`src/rtl/mau_pkg.sv`:
```
// Shared definitions for the MEM-stage load/store sequencer: access-size
// encoding, fault codes, FSM state type and the size-to-byte-count helper.
package mau_pkg;

  localparam int MAU_MEM_BYTES = 128;
  localparam int MAU_DATA_W    = 32;

  localparam logic [1:0] SZ_BYTE = 2'b00;
  localparam logic [1:0] SZ_HALF = 2'b01;
  localparam logic [1:0] SZ_WORD = 2'b10;
  localparam logic [1:0] SZ_RSVD = 2'b11;

  localparam logic [1:0] FC_NONE     = 2'b00;
  localparam logic [1:0] FC_MISALIGN = 2'b01;
  localparam logic [1:0] FC_RANGE    = 2'b10;
  localparam logic [1:0] FC_SIZE     = 2'b11;

  typedef enum logic [1:0] {
    ST_IDLE = 2'b00,
    ST_RD   = 2'b01,
    ST_RESP = 2'b10,
    ST_WR   = 2'b11
  } mau_state_e;

  function automatic logic [2:0] size_bytes(input logic [1:0] size);
    logic [2:0] n;
    case (size)
      SZ_BYTE: n = 3'd1;
      SZ_HALF: n = 3'd2;
      SZ_WORD: n = 3'd4;
      default: n = 3'd4;
    endcase
    return n;
  endfunction

endpackage

```
`src/rtl/mau_lane_fmt.sv`:
```
// Big-endian lane formatter: extracts and extends sub-word loads and merges
// sub-word store data into a captured memory word.
module mau_lane_fmt
  import mau_pkg::*;
(
  input  logic [1:0]  size_i,
  input  logic [1:0]  offset_i,
  input  logic        sign_ext_i,
  input  logic [31:0] rdata_i,
  input  logic [31:0] wdata_i,
  output logic [31:0] load_data_o,
  output logic [31:0] merged_o
);

  logic [7:0]  byte_s;
  logic [15:0] half_s;

  // Byte offset k lives in bits [31-8k -: 8]; halves at offset 0 / 2.
  always_comb begin
    byte_s      = 8'h00;
    half_s      = 16'h0000;
    load_data_o = rdata_i;
    merged_o    = rdata_i;
    case (size_i)
      SZ_BYTE: begin
        case (offset_i)
          2'd0:    begin byte_s = rdata_i[31:24]; merged_o[31:24] = wdata_i[7:0]; end
          2'd1:    begin byte_s = rdata_i[23:16]; merged_o[23:16] = wdata_i[7:0]; end
          2'd2:    begin byte_s = rdata_i[15:8];  merged_o[15:8]  = wdata_i[7:0]; end
          default: begin byte_s = rdata_i[7:0];   merged_o[7:0]   = wdata_i[7:0]; end
        endcase
        load_data_o = {{24{sign_ext_i & byte_s[7]}}, byte_s};
      end
      SZ_HALF: begin
        if (offset_i[1]) begin
          half_s         = rdata_i[15:0];
          merged_o[15:0] = wdata_i[15:0];
        end else begin
          half_s          = rdata_i[31:16];
          merged_o[31:16] = wdata_i[15:0];
        end
        load_data_o = {{16{sign_ext_i & half_s[15]}}, half_s};
      end
      default: begin
        load_data_o = rdata_i;
        merged_o    = wdata_i;
      end
    endcase
  end

endmodule

```
`src/rtl/mem_access_unit.sv`:
```
// MEM-stage load/store sequencer in front of a big-endian data memory.
// Optional macro MAU_ALIGN_CHECK_EN enables misalignment faults; otherwise low address bits are forced to 0.
module mem_access_unit
  import mau_pkg::*;
#(
  parameter int MEM_BYTES = MAU_MEM_BYTES,
  parameter int DATA_W    = MAU_DATA_W
) (
  input  logic              clk,
  input  logic              rst_n,
  input  logic              req_valid,
  input  logic              req_we,
  input  logic [1:0]        req_size,
  input  logic              req_signed,
  input  logic [31:0]       req_addr,
  input  logic [DATA_W-1:0] req_wdata,
  output logic              req_ready,
  output logic              stall,
  output logic [31:0]       dm_addr,
  output logic [DATA_W-1:0] dm_wdata,
  output logic              dm_read,
  output logic              dm_write,
  input  logic [DATA_W-1:0] dm_rdata,
  output logic [DATA_W-1:0] load_data,
  output logic              load_valid,
  output logic              fault,
  output logic [1:0]        fault_code
);

  mau_state_e state_q, state_d;
  logic        we_q, we_d, sgn_q, sgn_d;
  logic [1:0]  size_q, size_d, off_q, off_d;
  logic [31:0] st_data_q, st_data_d, dm_addr_q, dm_addr_d, dm_wdata_q, dm_wdata_d;
  logic [31:0] load_data_q, load_data_d;
  logic        dm_read_q, dm_read_d, dm_write_q, dm_write_d;
  logic        load_valid_q, load_valid_d, fault_q, fault_d;
  logic [1:0]  fault_code_q, fault_code_d;
  logic        ready_q, ready_d, stall_q, stall_d;

  logic [32:0] end_s;
  logic [1:0]  req_off_s, chk_code_s;
  logic        align_bad_s;
  logic [31:0] fmt_load_s, fmt_merged_s;

  mau_lane_fmt u_lane_fmt (
    .size_i      (size_q),
    .offset_i    (off_q),
    .sign_ext_i  (sgn_q),
    .rdata_i     (dm_rdata),
    .wdata_i     (st_data_q),
    .load_data_o (fmt_load_s),
    .merged_o    (fmt_merged_s)
  );

  // Request screening; 33-bit end address so top-of-space addresses cannot wrap into range.
  always_comb begin
    end_s       = {1'b0, req_addr} + {30'b0, size_bytes(req_size)};
    req_off_s   = req_addr[1:0];
    align_bad_s = 1'b0;
    if (req_size == SZ_HALF) begin
`ifdef MAU_ALIGN_CHECK_EN
      align_bad_s = req_addr[0];
`else
      req_off_s = {req_addr[1], 1'b0};
`endif
    end else if (req_size == SZ_WORD) begin
`ifdef MAU_ALIGN_CHECK_EN
      align_bad_s = |req_addr[1:0];
`else
      req_off_s = 2'b00;
`endif
    end else begin
      req_off_s = req_addr[1:0];
    end
    if (req_size == SZ_RSVD) begin
      chk_code_s = FC_SIZE;
    end else if (end_s > 33'(MEM_BYTES)) begin
      chk_code_s = FC_RANGE;
    end else if (align_bad_s) begin
      chk_code_s = FC_MISALIGN;
    end else begin
      chk_code_s = FC_NONE;
    end
  end

  // Next-state and registered-output logic.
  always_comb begin
    state_d      = state_q;
    we_d         = we_q;
    sgn_d        = sgn_q;
    size_d       = size_q;
    off_d        = off_q;
    st_data_d    = st_data_q;
    dm_addr_d    = dm_addr_q;
    dm_wdata_d   = dm_wdata_q;
    load_data_d  = load_data_q;
    fault_code_d = fault_code_q;
    dm_read_d    = 1'b0;
    dm_write_d   = 1'b0;
    load_valid_d = 1'b0;
    fault_d      = 1'b0;
    case (state_q)
      ST_IDLE: begin
        if (req_valid && ready_q) begin
          if (chk_code_s != FC_NONE) begin
            fault_d      = 1'b1;
            fault_code_d = chk_code_s;
          end else begin
            we_d      = req_we;
            sgn_d     = req_signed;
            size_d    = req_size;
            off_d     = req_off_s;
            st_data_d = req_wdata;
            dm_addr_d = {req_addr[31:2], 2'b00};
            if (req_we && (req_size == SZ_WORD)) begin
              dm_wdata_d = req_wdata;
              dm_write_d = 1'b1;
              state_d    = ST_WR;
            end else begin
              dm_read_d = 1'b1;
              state_d   = ST_RD;
            end
          end
        end else begin
          state_d = ST_IDLE;
        end
      end
      ST_RD: begin
        state_d = ST_RESP;
      end
      ST_RESP: begin
        if (we_q) begin
          dm_wdata_d = fmt_merged_s;
          dm_write_d = 1'b1;
          state_d    = ST_WR;
        end else begin
          load_data_d  = fmt_load_s;
          load_valid_d = 1'b1;
          state_d      = ST_IDLE;
        end
      end
      ST_WR: begin
        state_d = ST_IDLE;
      end
      default: begin
        state_d = ST_IDLE;
      end
    endcase
    ready_d = (state_d == ST_IDLE);
    stall_d = ~ready_d;
  end

  // State and output registers.
  always_ff @(posedge clk or negedge rst_n) begin
    if (!rst_n) begin
      state_q      <= ST_IDLE;
      we_q         <= 1'b0;
      sgn_q        <= 1'b0;
      size_q       <= 2'b00;
      off_q        <= 2'b00;
      st_data_q    <= 32'h0000_0000;
      dm_addr_q    <= 32'h0000_0000;
      dm_wdata_q   <= 32'h0000_0000;
      load_data_q  <= 32'h0000_0000;
      dm_read_q    <= 1'b0;
      dm_write_q   <= 1'b0;
      load_valid_q <= 1'b0;
      fault_q      <= 1'b0;
      fault_code_q <= 2'b00;
      ready_q      <= 1'b1;
      stall_q      <= 1'b0;
    end else begin
      state_q      <= state_d;
      we_q         <= we_d;
      sgn_q        <= sgn_d;
      size_q       <= size_d;
      off_q        <= off_d;
      st_data_q    <= st_data_d;
      dm_addr_q    <= dm_addr_d;
      dm_wdata_q   <= dm_wdata_d;
      load_data_q  <= load_data_d;
      dm_read_q    <= dm_read_d;
      dm_write_q   <= dm_write_d;
      load_valid_q <= load_valid_d;
      fault_q      <= fault_d;
      fault_code_q <= fault_code_d;
      ready_q      <= ready_d;
      stall_q      <= stall_d;
    end
  end

  assign req_ready  = ready_q;
  assign stall      = stall_q;
  assign dm_addr    = dm_addr_q;
  assign dm_wdata   = dm_wdata_q;
  assign dm_read    = dm_read_q;
  assign dm_write   = dm_write_q;
  assign load_data  = load_data_q;
  assign load_valid = load_valid_q;
  assign fault      = fault_q;
  assign fault_code = fault_code_q;

endmodule

```
`config.mk`:
```
export PLATFORM = asap7
export DESIGN_NAME = mem_access_unit
export DESIGN_NICKNAME = d
export VERILOG_FILES = /design/src/rtl/mau_pkg.sv /design/src/rtl/mau_lane_fmt.sv /design/src/rtl/mem_access_unit.sv
export SDC_FILE = /design/constraint.sdc
export NUM_CORES = 1
export LEC_CHECK = 0
export BUFFER_PORTS_ARGS = -buffer_cell BUFx2_ASAP7_75t_R
export CAP_MARGIN = 20
export CORE_MARGIN = 1
export CORE_UTILIZATION = 56
export CORNER = BC
export CTS_CLUSTER_DIAMETER = 5
export CTS_CLUSTER_SIZE = 10
export DETAILED_ROUTE_END_ITERATION = 10
export GPL_ROUTABILITY_DRIVEN = 0
export HOLD_SLACK_MARGIN = 15.0
export PLACE_DENSITY = 0.83
export SLEW_MARGIN = 20
export SYNTH_ARGS = -nofsm -noshare
export SYNTH_HDL_FRONTEND = slang
export SYNTH_SLANG_ARGS = --single-unit
```
`constraint.sdc`:
```
# times in ps, capacitances in fF
create_clock -name clk -period 310 [get_ports clk]
set_input_delay 15.5 -clock clk [delete_from_list [all_inputs] [get_ports clk]]
set_output_delay 15.5 -clock clk [all_outputs]
set_load 1 [all_outputs]
```
[Word-level counts from Yosys, hierarchy flattened]
Cells that the tools add are included.
Word-level totals
  bits in registers: 142
  input port bits: 103
  output and inout port bits: 104
Operators by class
  add/sub/neg operators: 1
  magnitude comparators: 1
  eq/ne operators: 13
  multiplexer cells: 41
  bitwise gates (word level): 5
  reduce and logical (&&, ||, !) cells: 14
Operators with widths (number)
  32-bit one-hot mux with 2 select lines: 3
  32-bit two-way mux: 4
  16-bit two-way mux: 4
  8-bit two-way mux: 5
  32-bit by 3-bit adder with 33-bit output: 1
  33-bit by 8-bit > comparator with 1-bit output (second input constant): 1
  8-bit one-hot mux with 3 select lines: 1
  2-bit two-way mux: 8
  1-bit two-way mux: 13
  2-bit == test (second input constant): 5
  2-bit logical NOT: 5
  2-bit by 1-bit == test with 1-bit output (second input constant): 4
  2-bit != test (second input constant): 4
  2-bit one-hot mux with 4 select lines: 1
  3-bit one-hot mux with 2 select lines: 1
  3-bit AND reduction: 2
  5-bit AND reduction: 1
  2-bit nonzero test: 2
  1-bit NOT: 3
  3-bit OR reduction: 1
  1-bit bitwise AND: 2
  1-bit logical AND: 2
  1-bit one-hot mux with 2 select lines: 1
  2-bit AND reduction: 1

[Logic depth before layout (Yosys ltp)]
Gate-level depths: netlist of the first run.
  word-level depth: 12
  mapped depth: 12
  mapped depth without buffers: 8

[Cells and area by module]
Synthesis of the first run repeated with hierarchy kept, for this count alone.
Second synthesis, totals
  cells, all modules: 966
  area total of the unflattened synthesis: 128.785 um2
By module, submodules not included
  mem_access_unit: instances 1, cells each 725, area each 103.226 um2
  mau_lane_fmt: instances 1, cells each 241, area each 25.559 um2

[Worst setup path before layout of the first run]
No wires, ideal clock.
  kind: input -> register
  from: input port req_addr[3]
  to: register state_q[0]
  setup time: 14.9 ps
  data arrival time: 264.3 ps
  required time: 295.1 ps
  path slack: 30.8 ps
  stages: 12
  buffers on the path: 4
  path through: AND4x1 -> OA21x2 -> BUFx6f -> AND3x1 -> XNOR2x2 -> OR3x1 -> OR4x1 -> BUFx3 -> OR3x2 -> BUFx6f -> BUFx12f -> NAND2x2
On the way
  cells in the longest elaborated chain, start to end: 8
RTL lines
  from (decl): line mem_access_unit.sv:15  | input logic [31:0] req_addr,
  32-bit by 3-bit adder with 33-bit output: line mem_access_unit.sv:57  | end_s = {1'b0, req_addr} + {30'b0, size_bytes(req_size)};
  33-bit by 8-bit > comparator with 1-bit output: line mem_access_unit.sv:77  | end else if (end_s > 33'(MEM_BYTES)) begin
  2-bit two-way mux: line mem_access_unit.sv:77
  2-bit two-way mux: line mem_access_unit.sv:75  | if (req_size == SZ_RSVD) begin
  2-bit nonzero test: line mem_access_unit.sv:105  | if (chk_code_s != FC_NONE) begin
  2-bit two-way mux: line mem_access_unit.sv:105
  2-bit two-way mux: line mem_access_unit.sv:104  | if (req_valid && ready_q) begin
  2-bit one-hot mux with 4 select lines: line mem_access_unit.sv:102  | case (state_q)
  net state_d[0]: line mem_access_unit.sv:30  | mau_state_e state_q, state_d;
  to (signal assigned): line mem_access_unit.sv:173  | state_q <= state_d;
  to (decl): line mem_access_unit.sv:30
The timed path passes the listed nets, and every way through them passes these cells.
A chain may end at the register's enable or synchronous reset.

[Worst setup path after layout of the first run]
  from: register off_q[0]
  to: register load_data_q[27] (netlist: load_data[27])
On the way
  cells in the longest elaborated chain, start to end: 5
RTL lines
  from (decl): line mem_access_unit.sv:32  | logic [1:0] size_q, size_d, off_q, off_d;
  from (signal assigned): line mem_access_unit.sv:160  | off_q <= 2'b00;
  from (signal assigned): line mem_access_unit.sv:177  | off_q <= off_d;
  2-bit == test (tied with other cells): line mau_lane_fmt.sv:26  | case (offset_i)
  8-bit one-hot mux with 3 select lines (*): line mau_lane_fmt.sv:26
  8-bit two-way mux (*): line mau_lane_fmt.sv:24  | case (size_i)
  1-bit bitwise AND (*): line mau_lane_fmt.sv:32  | load_data_o = {{24{sign_ext_i & byte_s[7]}}, byte_s};
  32-bit one-hot mux with 2 select lines (*): line mau_lane_fmt.sv:24
  to (signal assigned): line mem_access_unit.sv:181  | load_data_q <= load_data_d;
  to (decl): line mem_access_unit.sv:34  | logic [31:0] load_data_q, load_data_d;
Every way passes the cells marked *; elsewhere a longest branch is shown, timed or not. The select of a mux whose other input is x is not followed.

==> results of run 1 <==
[synthesized netlist by cell type, types with 2 or more instances]
| cell | instances |
|---|---|
| INVx1_ASAP7_75t_R | 162 |
| DFFASRHQNx1_ASAP7_75t_R | 142 |
| AO21x1_ASAP7_75t_R | 125 |
| BUFx2_ASAP7_75t_R | 59 |
| AND4x1_ASAP7_75t_R | 55 |
| OA211x2_ASAP7_75t_R | 47 |
| NAND2x1_ASAP7_75t_R | 40 |
| AND2x2_ASAP7_75t_R | 37 |
| OA21x2_ASAP7_75t_R | 36 |
| AOI22x1_ASAP7_75t_R | 31 |
| AND3x1_ASAP7_75t_R | 26 |
| AO221x1_ASAP7_75t_R | 19 |
| AND2x4_ASAP7_75t_R | 18 |
| AO222x2_ASAP7_75t_R | 12 |
| OR3x1_ASAP7_75t_R | 10 |
| AND5x1_ASAP7_75t_R | 9 |
| OR2x2_ASAP7_75t_R | 9 |
| OAI21x1_ASAP7_75t_R | 8 |
| NOR2x1_ASAP7_75t_R | 6 |
| XNOR2x2_ASAP7_75t_R | 5 |
| OA22x2_ASAP7_75t_R | 4 |
| OR4x1_ASAP7_75t_R | 4 |
| XOR2x2_ASAP7_75t_R | 4 |
| AO32x1_ASAP7_75t_R | 3 |
| BUFx3_ASAP7_75t_R | 3 |
| NAND3x1_ASAP7_75t_R | 3 |
| NOR3x1_ASAP7_75t_R | 3 |
| AND5x2_ASAP7_75t_R | 2 |
| AOI211x1_ASAP7_75t_R | 2 |
| AOI21x1_ASAP7_75t_R | 2 |
| BUFx12f_ASAP7_75t_R | 2 |
| BUFx6f_ASAP7_75t_R | 2 |
[worst paths after layout]
check / slack (ps) / cells past startpoint / startpoint / endpoint
setup / recovery: 15 / 8 / off_q[0]$_DFFE_PN0P_ / load_data[27]$_DFFE_PN0P_
max in group asynchronous: 226 / 5 / rst_n / req_ready$_DFF_PN1_
hold / removal: 16 / 6 / rst_n / load_data[31]$_DFFE_PN0P_
setup reg to reg: 15 / 8 / off_q[0]$_DFFE_PN0P_ / load_data[27]$_DFFE_PN0P_
hold reg to reg: 39 / 1 / fault_code[1]$_DFFE_PN0P_ / fault_code[1]$_DFFE_PN0P_
min in group clk: 16 / 6 / dm_rdata[0] / load_data[0]$_DFFE_PN0P_
[cell type report]
cell class | count | area (sq um)
Multi-Input combinational cell | 528 | 57.1
Tie cell | 144 | 6.30
Clock buffer | 22 | 4.32
Inverter | 162 | 7.09
Clock inverter | 10 | 1.09
Timing Repair Buffer | 554 | 41.2
Fill cell | 837 | 41.7
Sequential cell | 142 | 53.8
Tap cell | 108 | 3.15
[report_power, final]
group          internal, mW  switching [mW]  total [mW]
clock                 0.408           0.303       0.710
sequential            0.396         0.00133       0.397
combinational         0.105           0.107       0.212
total                 0.909           0.411        1.32
[stage by stage]
stage	util (%)	setup WS [ps]	power (mW)	hold WS, ps
detailed placement	67.2	18.0	0.556	36.1
global route	80.7	11.3	1.35	14.7
finish	80.7	14.6	1.32	16.3
global placement	67.2	22.3	0.556	35.8
floorplan	-	30.8	0.483	-10.3
CTS	78.8	22.3	1.29	-18.2
[worst register-to-register path, stage delays in order (launching register included)]
cell                     delay (ps)
DFFASRHQNx1_ASAP7_75t_R          79
INVx1_ASAP7_75t_R                28
OA211x2_ASAP7_75t_R              36
AO21x1_ASAP7_75t_R               16
OR3x1_ASAP7_75t_R                25
AO21x1_ASAP7_75t_R               19
AND2x2_ASAP7_75t_R               37
AOI22x1_ASAP7_75t_R              23
BUFx2_ASAP7_75t_R                17
[registers in the layout, summed over array words and instances (netlist names)]
| register | flops |
|---|---|
| dm_read | 1 |
| dm_write | 1 |
| off_q | 2 |
| dm_addr | 30 |
| fault | 1 |
| load_valid | 1 |
| load_data | 32 |
| req_ready | 1 |
| size_q | 2 |
| fault_code | 2 |
| we_q | 1 |
| st_data_q | 32 |
| sgn_q | 1 |
| state_q | 2 |
| stall | 1 |
| dm_wdata | 32 |
[cell families (layout without fill, tap and decap cells)]
kind of cell / Yosys count / in the layout / share of synthesized area [%]
compound gates: 293 / 293 / 26.5
buf+inv: 228 / 748 / 10.1
simple gates: 226 / 226 / 18.6
flops: 142 / 142 / 43.6
xor+xnor: 9 / 9 / 1.17
other cells: 2 / 144 / 0.0709
[per-layer routing]
layer  routed length, um  part of all wire (%)  GRT usage [%]
M3                  1950                    51           34.0
M2                   992                    26           32.3
M6                     6                  0.16              0
M5                   258                   6.7           6.23
M7                     0                     0              0
M4                   648                    17           5.04
==> metrics, run 1 <==
total half-perimeter wirelength after legalization and detailed placement=2460 um; number of search-and-repair iterations in the first detailed-routing pass=5; hold-fix buffers at CTS=270; first-pass GRT wire length=5730 um; Die Span Y=16.8 um; CTS-repair resized insts=0; number of DRC violations after detailed-routing iteration 0=390; drt total wl=3850 um; latest clock arrival within the worst-skew pair=64 ps; total clock buffers created by CTS=17; leading cell type in the layout, fill and taps excluded=BUFx2_ASAP7_75t_R; critical path required time=358 ps; I/O pins=207; share of the synthesized area in the top cell type=43.6%; max_slew headroom=48.7%; Crit Path Class=flop to flop; cell with the most instances on the worst path=AO21x1_ASAP7_75t_R; Worst VDD drop=0.00377 V; vias=12468; via count of the first global-routing pass=11030; cell types occupying the most area after synthesis=DFFASRHQNx1_ASAP7_75t_R 44%, AO21x1_ASAP7_75t_R 8.9%, INVx1_ASAP7_75t_R 5.7%; Max Cap Viol=0; post-detailed-placement cell area=145 sq um; total grt overflow=0; crit path buf inv count=2; post-synth cell types=42; run status=finished clean; synthesized instance count=900; count of buffers inserted at the top-level ports=204; share of cells above drive strength 1=49.0%; die span in x=16.8 um; Tightest Hold Check Type=input port to asynchronous set/reset pin; register bit total from synthesis=142; Mapped Area=123 sq um; placeable core region=216 sq um; setup tns final=0 ps; net count reported at finish=1652; power density over cell area=7580 mW/mm^2; signal arrival time at the worst endpoint=343 ps; Leak=98.6 nW; count of antenna-violating nets left after detailed routing=0; highest-count cells in the layout ignoring fill and taps=528 x BUFx2_ASAP7_75t_R, 162 x INVx1_ASAP7_75t_R, 142 x DFFASRHQNx1_ASAP7_75t_R, 142 x TIEHIx1_ASAP7_75t_R, 125 x AO21x1_ASAP7_75t_R; total global-route track usage=15.9%; starting density of the core=57.2%; largest net degree at the start of global routing=48; non-filler cells in the finished layout=1670; routed vias/inst=7.47; crit-path cells=INVx1 > OA211x2 > AO21x1 > OR3x1 > AO21x1 > AND2x2 > AOI22x1 > BUFx2; largest buffer count on any clock path=2; critical path launch point type=flop; Syn-to-layout area delta=41.0%; routed length per placed instance=2.31 um; proportion of register bits with asynchronous set or reset after synthesis=100%; dominant register cell in the synthesized netlist=DFFASRHQNx1_ASAP7_75t_R; placed cell count=1314; maximum net fanout on the critical path=16; Pins Over Slew Limit=0; clock transition time at the flip-flop clock pins of the worst setup and hold paths=12 ps; number of antenna diodes=0; Finish-stage setup viols=0; final hold violations=0; placement row count=54; final clock period utilization by the worst path=95.3%; RSZ-0062 raised after global routing=false; final instance area=174 sq um; setup bufs post-CTS=0; worst-case clock skew=4.02 ps; time the worst path needs with I/O delays and setup=295 ps; DRC=0; Largest stage delay, worst path=79 ps; library cell occupying the most area in the post-synthesis netlist=DFFASRHQNx1_ASAP7_75t_R; average cell area after synthesis=0.137 sq um; highest achievable clock rate=3390 MHz; family of cells with the greatest summed delay on the critical path=compound AO/OA/AOI/OAI gates; number of H-tree levels=4; pin slew with the least headroom to its limit=164 ps; Die ar.=284 sq um; nature of the critical path endpoint=flop; proportion of synthesized chip area in sequential cells=43.6%; CTS tree=done; number of clock sinks seen by CTS=142; CTS root buf=BUFx4_ASAP7_75t_R; count of warnings emitted by yosys=1; slowest stage cell, crit path=DFFASRHQNx1_ASAP7_75t_R
Note: power is estimated with default switching activity, not from simulation.
==> inputs of run 2 (changes only) <==
Settings changed: CELL_PAD_IN_SITES_DETAIL_PLACEMENT set to 1, CELL_PAD_IN_SITES_GLOBAL_PLACEMENT set to 2, CORE_UTILIZATION 56 to 36.
==> run 2 against run 1 <==
Compared with the run above: die area rose by 48%; total power down 2.1%; highest routed layer is now M7; largest cell class unchanged; largest power group unchanged; flip-flop and latch count did not move; register-to-register slack gained 19 ps; design area increased by 0.92%.
==> metrics, run 2 (synthesis results as in run 1) <==
Multi-input gate area=57.1 sq um (unchanged); setup tns final=0 ps (unchanged); total area of sequential cells=53.8 sq um (unchanged); number of search-and-repair iterations in the first detailed-routing pass=6 (+1); number of DRC violations after detailed-routing iteration 0=317 (-19%); placement row count=68 (+26%); Die Span Y=20.5 um (+22%); first-pass GRT wire length=5960 um (+4.1%); time the worst path needs with I/O delays and setup=276 ps (-19.5 ps); number of H-tree levels=4 (unchanged); clock transition time at the flip-flop clock pins of the worst setup and hold paths=15 ps (+3 ps); largest buffer count on any clock path=2 (unchanged); Tightest Hold Check Type=input port to asynchronous set/reset pin; count of buffers inserted at the top-level ports=204 (unchanged); RSZ-0062 raised after global routing=false; fin util=51.8% (-29 points); highest-count cells in the layout ignoring fill and taps=544 x BUFx2_ASAP7_75t_R, 162 x INVx1_ASAP7_75t_R, 142 x DFFASRHQNx1_ASAP7_75t_R, 142 x TIEHIx1_ASAP7_75t_R, 125 x AO21x1_ASAP7_75t_R; DRC=0 (unchanged); nature of the critical path endpoint=flop; drt total wl=4170 um (+8.2%); largest net degree at the start of global routing=46 (-4.2%); placed cell count=1343 (+2.2%); count of antenna-violating nets left after detailed routing=0 (unchanged); pin slew with the least headroom to its limit=135 ps (-29.0 ps); leading cell type in the layout, fill and taps excluded=BUFx2_ASAP7_75t_R; max_slew headroom=57.7% (+9.1 points); number of clock sinks seen by CTS=142 (unchanged); signal arrival time at the worst endpoint=326 ps (-17 ps); critical path launch point type=flop; Worst VDD drop=0.00388 V (+2.9%); placeable core region=339 sq um (+57%); I/O pins=207 (unchanged); routed length on M2=1400 um (+41%); total half-perimeter wirelength after legalization and detailed placement=2820 um (+15%); routed vias/inst=6.96 (-6.8%); Final Power=1.29 mW (-2.1%); Max Cap Viol=0 (unchanged); CTS-repair resized insts=0 (unchanged); final clock period utilization by the worst path=89.0% (-6.3 points); Leak=99.3 nW (+0.72%); M4 layer wire length in the routed design=397 um (-39%); CTS tree=done; Pins Over Slew Limit=0 (unchanged); number of filler instances in the final layout=2549 (+200%); vias=11933 (-4.3%); non-filler cells in the finished layout=1715 (+2.7%); number of antenna diodes=0 (unchanged); Syn-to-layout area delta=42.3%; Crit Path Class=flop to flop; net count reported at finish=1669 (+1.0%); critical path required time=360 ps (+3 ps); die span in x=20.5 um (+22%); via count of the first global-routing pass=11016 (-0.13%); total clock buffers created by CTS=17 (unchanged); share of cells above drive strength 1=49.5% (+0.55 points); final hold violations=0 (unchanged); Die ar.=421 sq um (+48%); Finish-stage setup viols=0 (unchanged); run status=finished clean; starting density of the core=36.4% (-21 points); latest clock arrival within the worst-skew pair=66 ps (+3 ps); total grt overflow=0 (unchanged); setup bufs post-CTS=0 (unchanged); worst-case clock skew=6.50 ps (+2.48 ps); routed length per placed instance=2.43 um (+5.3%); total global-route track usage=11.5% (-4.4 points); total length of routed M3 wires=2160 um (+11%); maximum net fanout on the critical path=19 (+3); CTS root buf=BUFx4_ASAP7_75t_R; highest achievable clock rate=3620 MHz (+7.1%); power density over cell area=7350 mW/mm^2 (-3.0%)
## run 2: changes by cell type in the layout (fill, tap and decap cells not counted)
cell,delta
BUFx12_ASAP7_75t_R,-2
BUFx2_ASAP7_75t_R,+16
BUFx6f_ASAP7_75t_R,+1
CKINVDCx5p33_ASAP7_75t_R,-1
INVx3_ASAP7_75t_R,+1
INVx4_ASAP7_75t_R,+1
INVx5_ASAP7_75t_R,+1
## run 2: metal layers
layer  global-route usage, %  part of all wire [%]  up-vias
M3                      24.8                    52      898
M7                         0                  0.19        -
M6                         0                     0        2
M2                      24.5                    34     6532
M5                      3.49                   4.9        2
M1                         -                     -     4327
M4                      2.97                   9.5      172
## run 2: through the flow
stage               hold WS (ps)  setup slack [ps]  instance area (sq um)
floorplan                  -10.3              30.8                    130
global placement            24.0              13.0                    146
detailed placement          24.0              9.84                    146
CTS                        -18.6              42.4                    171
global route                14.8              28.6                    176
finish                      15.3              34.1                    176
## run 2: power breakdown
| part | internal, mW | switching (mW) | leakage [nW] |
|---|---|---|---|
| registers | 0.395 | 0.00136 | 14.4 |
| clock network | 0.369 | 0.310 | 4.40 |
| logic | 0.108 | 0.107 | 80.5 |
## run 2: layout make-up
class,count,area share [%]
Sequential cell,142,30.6
Inverter,162,4.03
Tie cell,144,3.59
Clock buffer,20,2.19
Multi-Input combinational cell,528,32.5
Timing Repair Buffer,571,24.2
Tap cell,136,2.26
Clock inverter,12,0.589
## run 2: path summary, 6_finish.rpt
check	start	end	slack, ps	cells past startpoint
worst max-delay path	size_q[1]$_DFFE_PN0P_	load_data[19]$_DFFE_PN0P_	34	7
min in group clk	req_wdata[19]	dm_wdata[19]$_DFFE_PN0P_	16	6
max in group asynchronous	rst_n	dm_wdata[13]$_DFFE_PN0P_	196	7
worst min register to register	fault_code[1]$_DFFE_PN0P_	fault_code[1]$_DFFE_PN0P_	38	1
worst min-delay path	rst_n	st_data_q[26]$_DFFE_PN0P_	15	6
worst max register to register	size_q[1]$_DFFE_PN0P_	load_data[19]$_DFFE_PN0P_	34	7
## run 2: repair_timing
action                                  in CTS  in global routing
hold buffers                               278                 62
hold endpoints to repair                   216                 41
endpoints found under the setup margin       0                  0
## run 2: critical path, stage by stage (launching register included)
cell                     delay (ps)
DFFASRHQNx1_ASAP7_75t_R          65
INVx1_ASAP7_75t_R                26
BUFx3_ASAP7_75t_R                34
OR3x1_ASAP7_75t_R                32
AO21x1_ASAP7_75t_R               18
AND2x2_ASAP7_75t_R               36
AOI22x1_ASAP7_75t_R              20
BUFx2_ASAP7_75t_R                18
==> inputs of run 3 (changes only) <==
Settings changed: SYNTH_HIERARCHICAL set to 1, SYNTH_MINIMUM_KEEP_SIZE set to 0.
==> run 3 against run 2 <==
Compared with the run above: global-route usage shrank 0.15 points; utilization shrank 0.55 points; combinational power up 3%; clock skew shrank 3.1 ps; flip-flop and latch count unchanged; count of clock-buffer cells in the layout is 5 higher; sequential power is 11% higher; synthesized area rose by 4.3%; first-iteration DRC count fell by 20%; register-to-register slack worse by 6 ps; via count is 1.2% higher; largest cell class unchanged.
==> metrics, run 3 <==
final clock period utilization by the worst path=97.7% (+8.7 points); critical path launch point type=input port; share of the synthesized area in the top cell type=41.8% (-1.8 points); max_slew headroom=38.4% (-19 points); proportion of power drawn by the clock network=53.1% (+0.5 points); share of cells above drive strength 1=51.3% (+1.7 points); Die ar.=437 sq um (+3.9%); proportion of synthesized chip area in sequential cells=41.8% (-1.8 points); count of antenna-violating nets left after detailed routing=0 (unchanged); highest achievable clock rate=3300 MHz (-8.9%); total stage count of the critical path=16 (+9); routed length per placed instance=2.34 um (-3.6%); family of cells with the greatest summed delay on the critical path=simple AND/OR/NAND/NOR gates; proportion of register bits with asynchronous set or reset after synthesis=100% (unchanged); total area of sequential cells=53.8 sq um (unchanged); I/O pins=207 (unchanged); Final Power=1.42 mW (+9.7%); pin slew with the least headroom to its limit=197 ps (+61.8 ps); crit-path cells=BUFx2 > BUFx2 > BUFx2 > BUFx2 > AND4x1 > AND4x2 > BUFx3 > AND5x1 > AOI21x1 > OR4x1 > OR3x1 > BUFx6f > NOR2x2 > BUFx6f > OA21x2 > BUFx2; number of H-tree levels=4 (unchanged); Leak=106 nW (+6.5%); setup bufs post-CTS=0 (unchanged); highest-count cells in the layout ignoring fill and taps=499 x BUFx2_ASAP7_75t_R, 154 x INVx1_ASAP7_75t_R, 142 x DFFASRHQNx1_ASAP7_75t_R, 142 x TIEHIx1_ASAP7_75t_R, 107 x AO21x1_ASAP7_75t_R; run status=finished clean; Internal Pwr Total=1.01 mW (+16%); total clock buffers created by CTS=17 (unchanged); pre-CTS WS=-9.64 ps (-19.5 ps); power share of the sequential group=31.1% (+0.4 points); total global-route track usage=11.3% (-0.15 points); CTS root buf=BUFx4_ASAP7_75t_R; maximum net fanout on the critical path=25 (+6); time the worst path needs with I/O delays and setup=303 ps (+27.0 ps); worst setup path startpoint=req_addr[2]; die span in x=20.9 um (+1.9%); Syn-to-layout area delta=39.7%; register bit total from synthesis=142 (unchanged); latest clock arrival within the worst-skew pair=63 ps (-3 ps); Die Span Y=20.9 um (+1.9%); signal arrival time at the worst endpoint=348 ps (+21 ps); count of warnings emitted by yosys=33 (+32); power density over cell area=7870 mW/mm^2 (+7.0%); Multi-input gate area=61.7 sq um (+8.2%); placeable core region=351 sq um (+3.5%); register-to-register path setup slack=28 ps (-6 ps); leading cell type in the layout, fill and taps excluded=BUFx2_ASAP7_75t_R; cell with the most instances on the worst path=BUFx2_ASAP7_75t_R; starting density of the core=36.7% (+0.27 points); dominant register cell in the synthesized netlist=DFFASRHQNx1_ASAP7_75t_R; Pins Over Slew Limit=0 (unchanged); average cell area after synthesis=0.133 sq um (-2.8%); Tightest Hold Check Type=input port to flop; synthesized instance count=966 (+7.3%); Crit Path Class=input port to flop; largest net degree at the start of global routing=54 (+17%); library cell occupying the most area in the post-synthesis netlist=DFFASRHQNx1_ASAP7_75t_R; first-pass GRT wire length=6210 um (+4.1%); largest buffer count on any clock path=2 (unchanged); nature of the critical path endpoint=flop; final setup slack of the worst path=7.08 ps (-27.0 ps); worst reg-to-reg path cell count=9 (+2); top cells by count, synth=154 x INVx1_ASAP7_75t_R, 142 x DFFASRHQNx1_ASAP7_75t_R, 107 x AO21x1_ASAP7_75t_R; worst-case clock skew=3.40 ps (-3.11 ps); non-filler cells in the finished layout=1751 (+2.1%); switching share of power=28.5% (-4.0 points); DRC=0 (unchanged); number of filler instances in the final layout=2573 (+0.94%); total grt overflow=0 (unchanged); origin of the critical flop-to-flop path=off_q[1]$_DFFE_PN0P_; clock transition time at the flip-flop clock pins of the worst setup and hold paths=12 ps (-3 ps); final hold violations=0 (unchanged); cell types occupying the most area after synthesis=DFFASRHQNx1_ASAP7_75t_R 42%, AO21x1_ASAP7_75t_R 7.3%, INVx1_ASAP7_75t_R 5.2%; number of search-and-repair iterations in the first detailed-routing pass=6 (unchanged); crit path buf inv count=8 (+5); placement row count=69 (+1.5%); net count reported at finish=1704 (+2.1%); Worst VDD drop=0.00378 V (-2.4%); fin util=51.2% (-0.55 points); number of DRC violations after detailed-routing iteration 0=255 (-20%); critical path required time=355 ps (-6 ps); CTS tree=done; count of buffers inserted at the top-level ports=204 (unchanged); Setup crit end=st_data_q[11]$_DFFE_PN0P_; Max Cap Viol=0 (unchanged); worst reg2reg path endpoint=load_data[8]$_DFFE_PN0P_; post-synth cell types=39 (-7.1%); number of antenna diodes=0 (unchanged); RSZ-0062 raised after global routing=false; via count of the first global-routing pass=11662 (+5.9%); vias=12072 (+1.2%); Combinational Power Share=15.8% (-0.9 points); Finish-stage setup viols=0 (unchanged); Sw Pwr=0.403 mW (-3.7%); number of clock sinks seen by CTS=142 (unchanged); placed cell count=1425 (+6.1%); routed vias/inst=6.89 (-0.92%); Mapped Area=129 sq um (+4.3%); Largest stage delay, worst path=40 ps (-25 ps); total half-perimeter wirelength after legalization and detailed placement=2780 um (-1.5%); drt total wl=4100 um (-1.6%); most frequently used cell type in the post-synthesis netlist=INVx1_ASAP7_75t_R; slowest stage cell, crit path=AND4x2_ASAP7_75t_R
## run 3: changes by cell type after synthesis, moves of 13 or more
cell and change:
AND2x2_ASAP7_75t_R +33, AND2x4_ASAP7_75t_R -18, AND4x1_ASAP7_75t_R -37, AO21x1_ASAP7_75t_R -18, AOI22x1_ASAP7_75t_R -31, NAND2x1_ASAP7_75t_R -24, NOR2x1_ASAP7_75t_R +37, OA211x2_ASAP7_75t_R -13
OA21x2_ASAP7_75t_R +13, OR2x2_ASAP7_75t_R +27, OR3x1_ASAP7_75t_R +27, OR5x1_ASAP7_75t_R +32
## run 3: cell families (layout without fill, tap and decap cells)
kind of cell              Yosys count  after routing  synth area share (%)
xor gates and xnor gates            4              4                 0.498
DFF                               142            142                  41.8
other                               2            144                0.0679
and+or+nand+nor                   298            298                  21.8
buffers and inverters             234            739                  10.2
AOI/OAI and AO/OA                 286            286                  25.6
## run 3: routing by layer
layer	wire [um]	track usage [%]
M7	0	0
M6	0	0
M5	165	3.54
M4	392	3.31
M3	2120	24.8
M2	1420	23.3
## run 3: through the flow
step	cell area, sq um	TNS [ps]	hold slack [ps]
after global routing	180	0	15.6
after floorplan	135	0	-10.3
after detailed placement	153	-441	32.1
after CTS	180	0	15.1
after global placement	153	-166	31.8
final	180	0	18.4
## run 3: worst min-delay path by stage
stage               slack, ps  cells past startpoint           from                       end
floorplan                 -10                      0          rst_n       req_ready$_DFF_PN1_
global placement           32                      2         req_we          we_q$_DFFE_PN0P_
detailed placement         32                      2         req_we          we_q$_DFFE_PN0P_
CTS                        15                      5  req_wdata[24]  dm_wdata[24]$_DFFE_PN0P_
global route               16                      6    dm_rdata[6]  load_data[6]$_DFFE_PN0P_
finish                     18                      6    dm_rdata[6]  load_data[6]$_DFFE_PN0P_
## run 3: cell type report
class / count / share of cell area (%)
tie: 144 / 3.50
tap: 138 / 2.24
clock inverter: 6 / 0.284
clock buffer: 25 / 2.79
multi-input combinational: 588 / 34.3
timing repair buffer: 553 / 23.2
sequential: 142 / 29.9
inverter: 155 / 3.78
## run 3: tightest hold or removal path, delay by kind of cell
family                 cells  cell delay, ps
AOI/OAI and AO/OA          2              30
buffers and inverters      4              49
## run 3: timing repair
item	in CTS	in global routing
gates resized for setup	0	1
setup endpoints to repair	0	22
hold buffers	293	2
endpoints found under the hold margin	166	2
## run 3: power groups by stage
stage | registers, mW | logic [mW] | clock network, mW
6_report | 0.440 | 0.223 | 0.753
5_1_grt | 0.441 | 0.233 | 0.782
4_1_cts | 0.440 | 0.220 | 0.759
3_5_place_dp | 0.450 | 0.159 | 0
3_3_place_gp | 0.450 | 0.158 | 0
2_1_floorplan | 0.449 | 0.0735 | 0
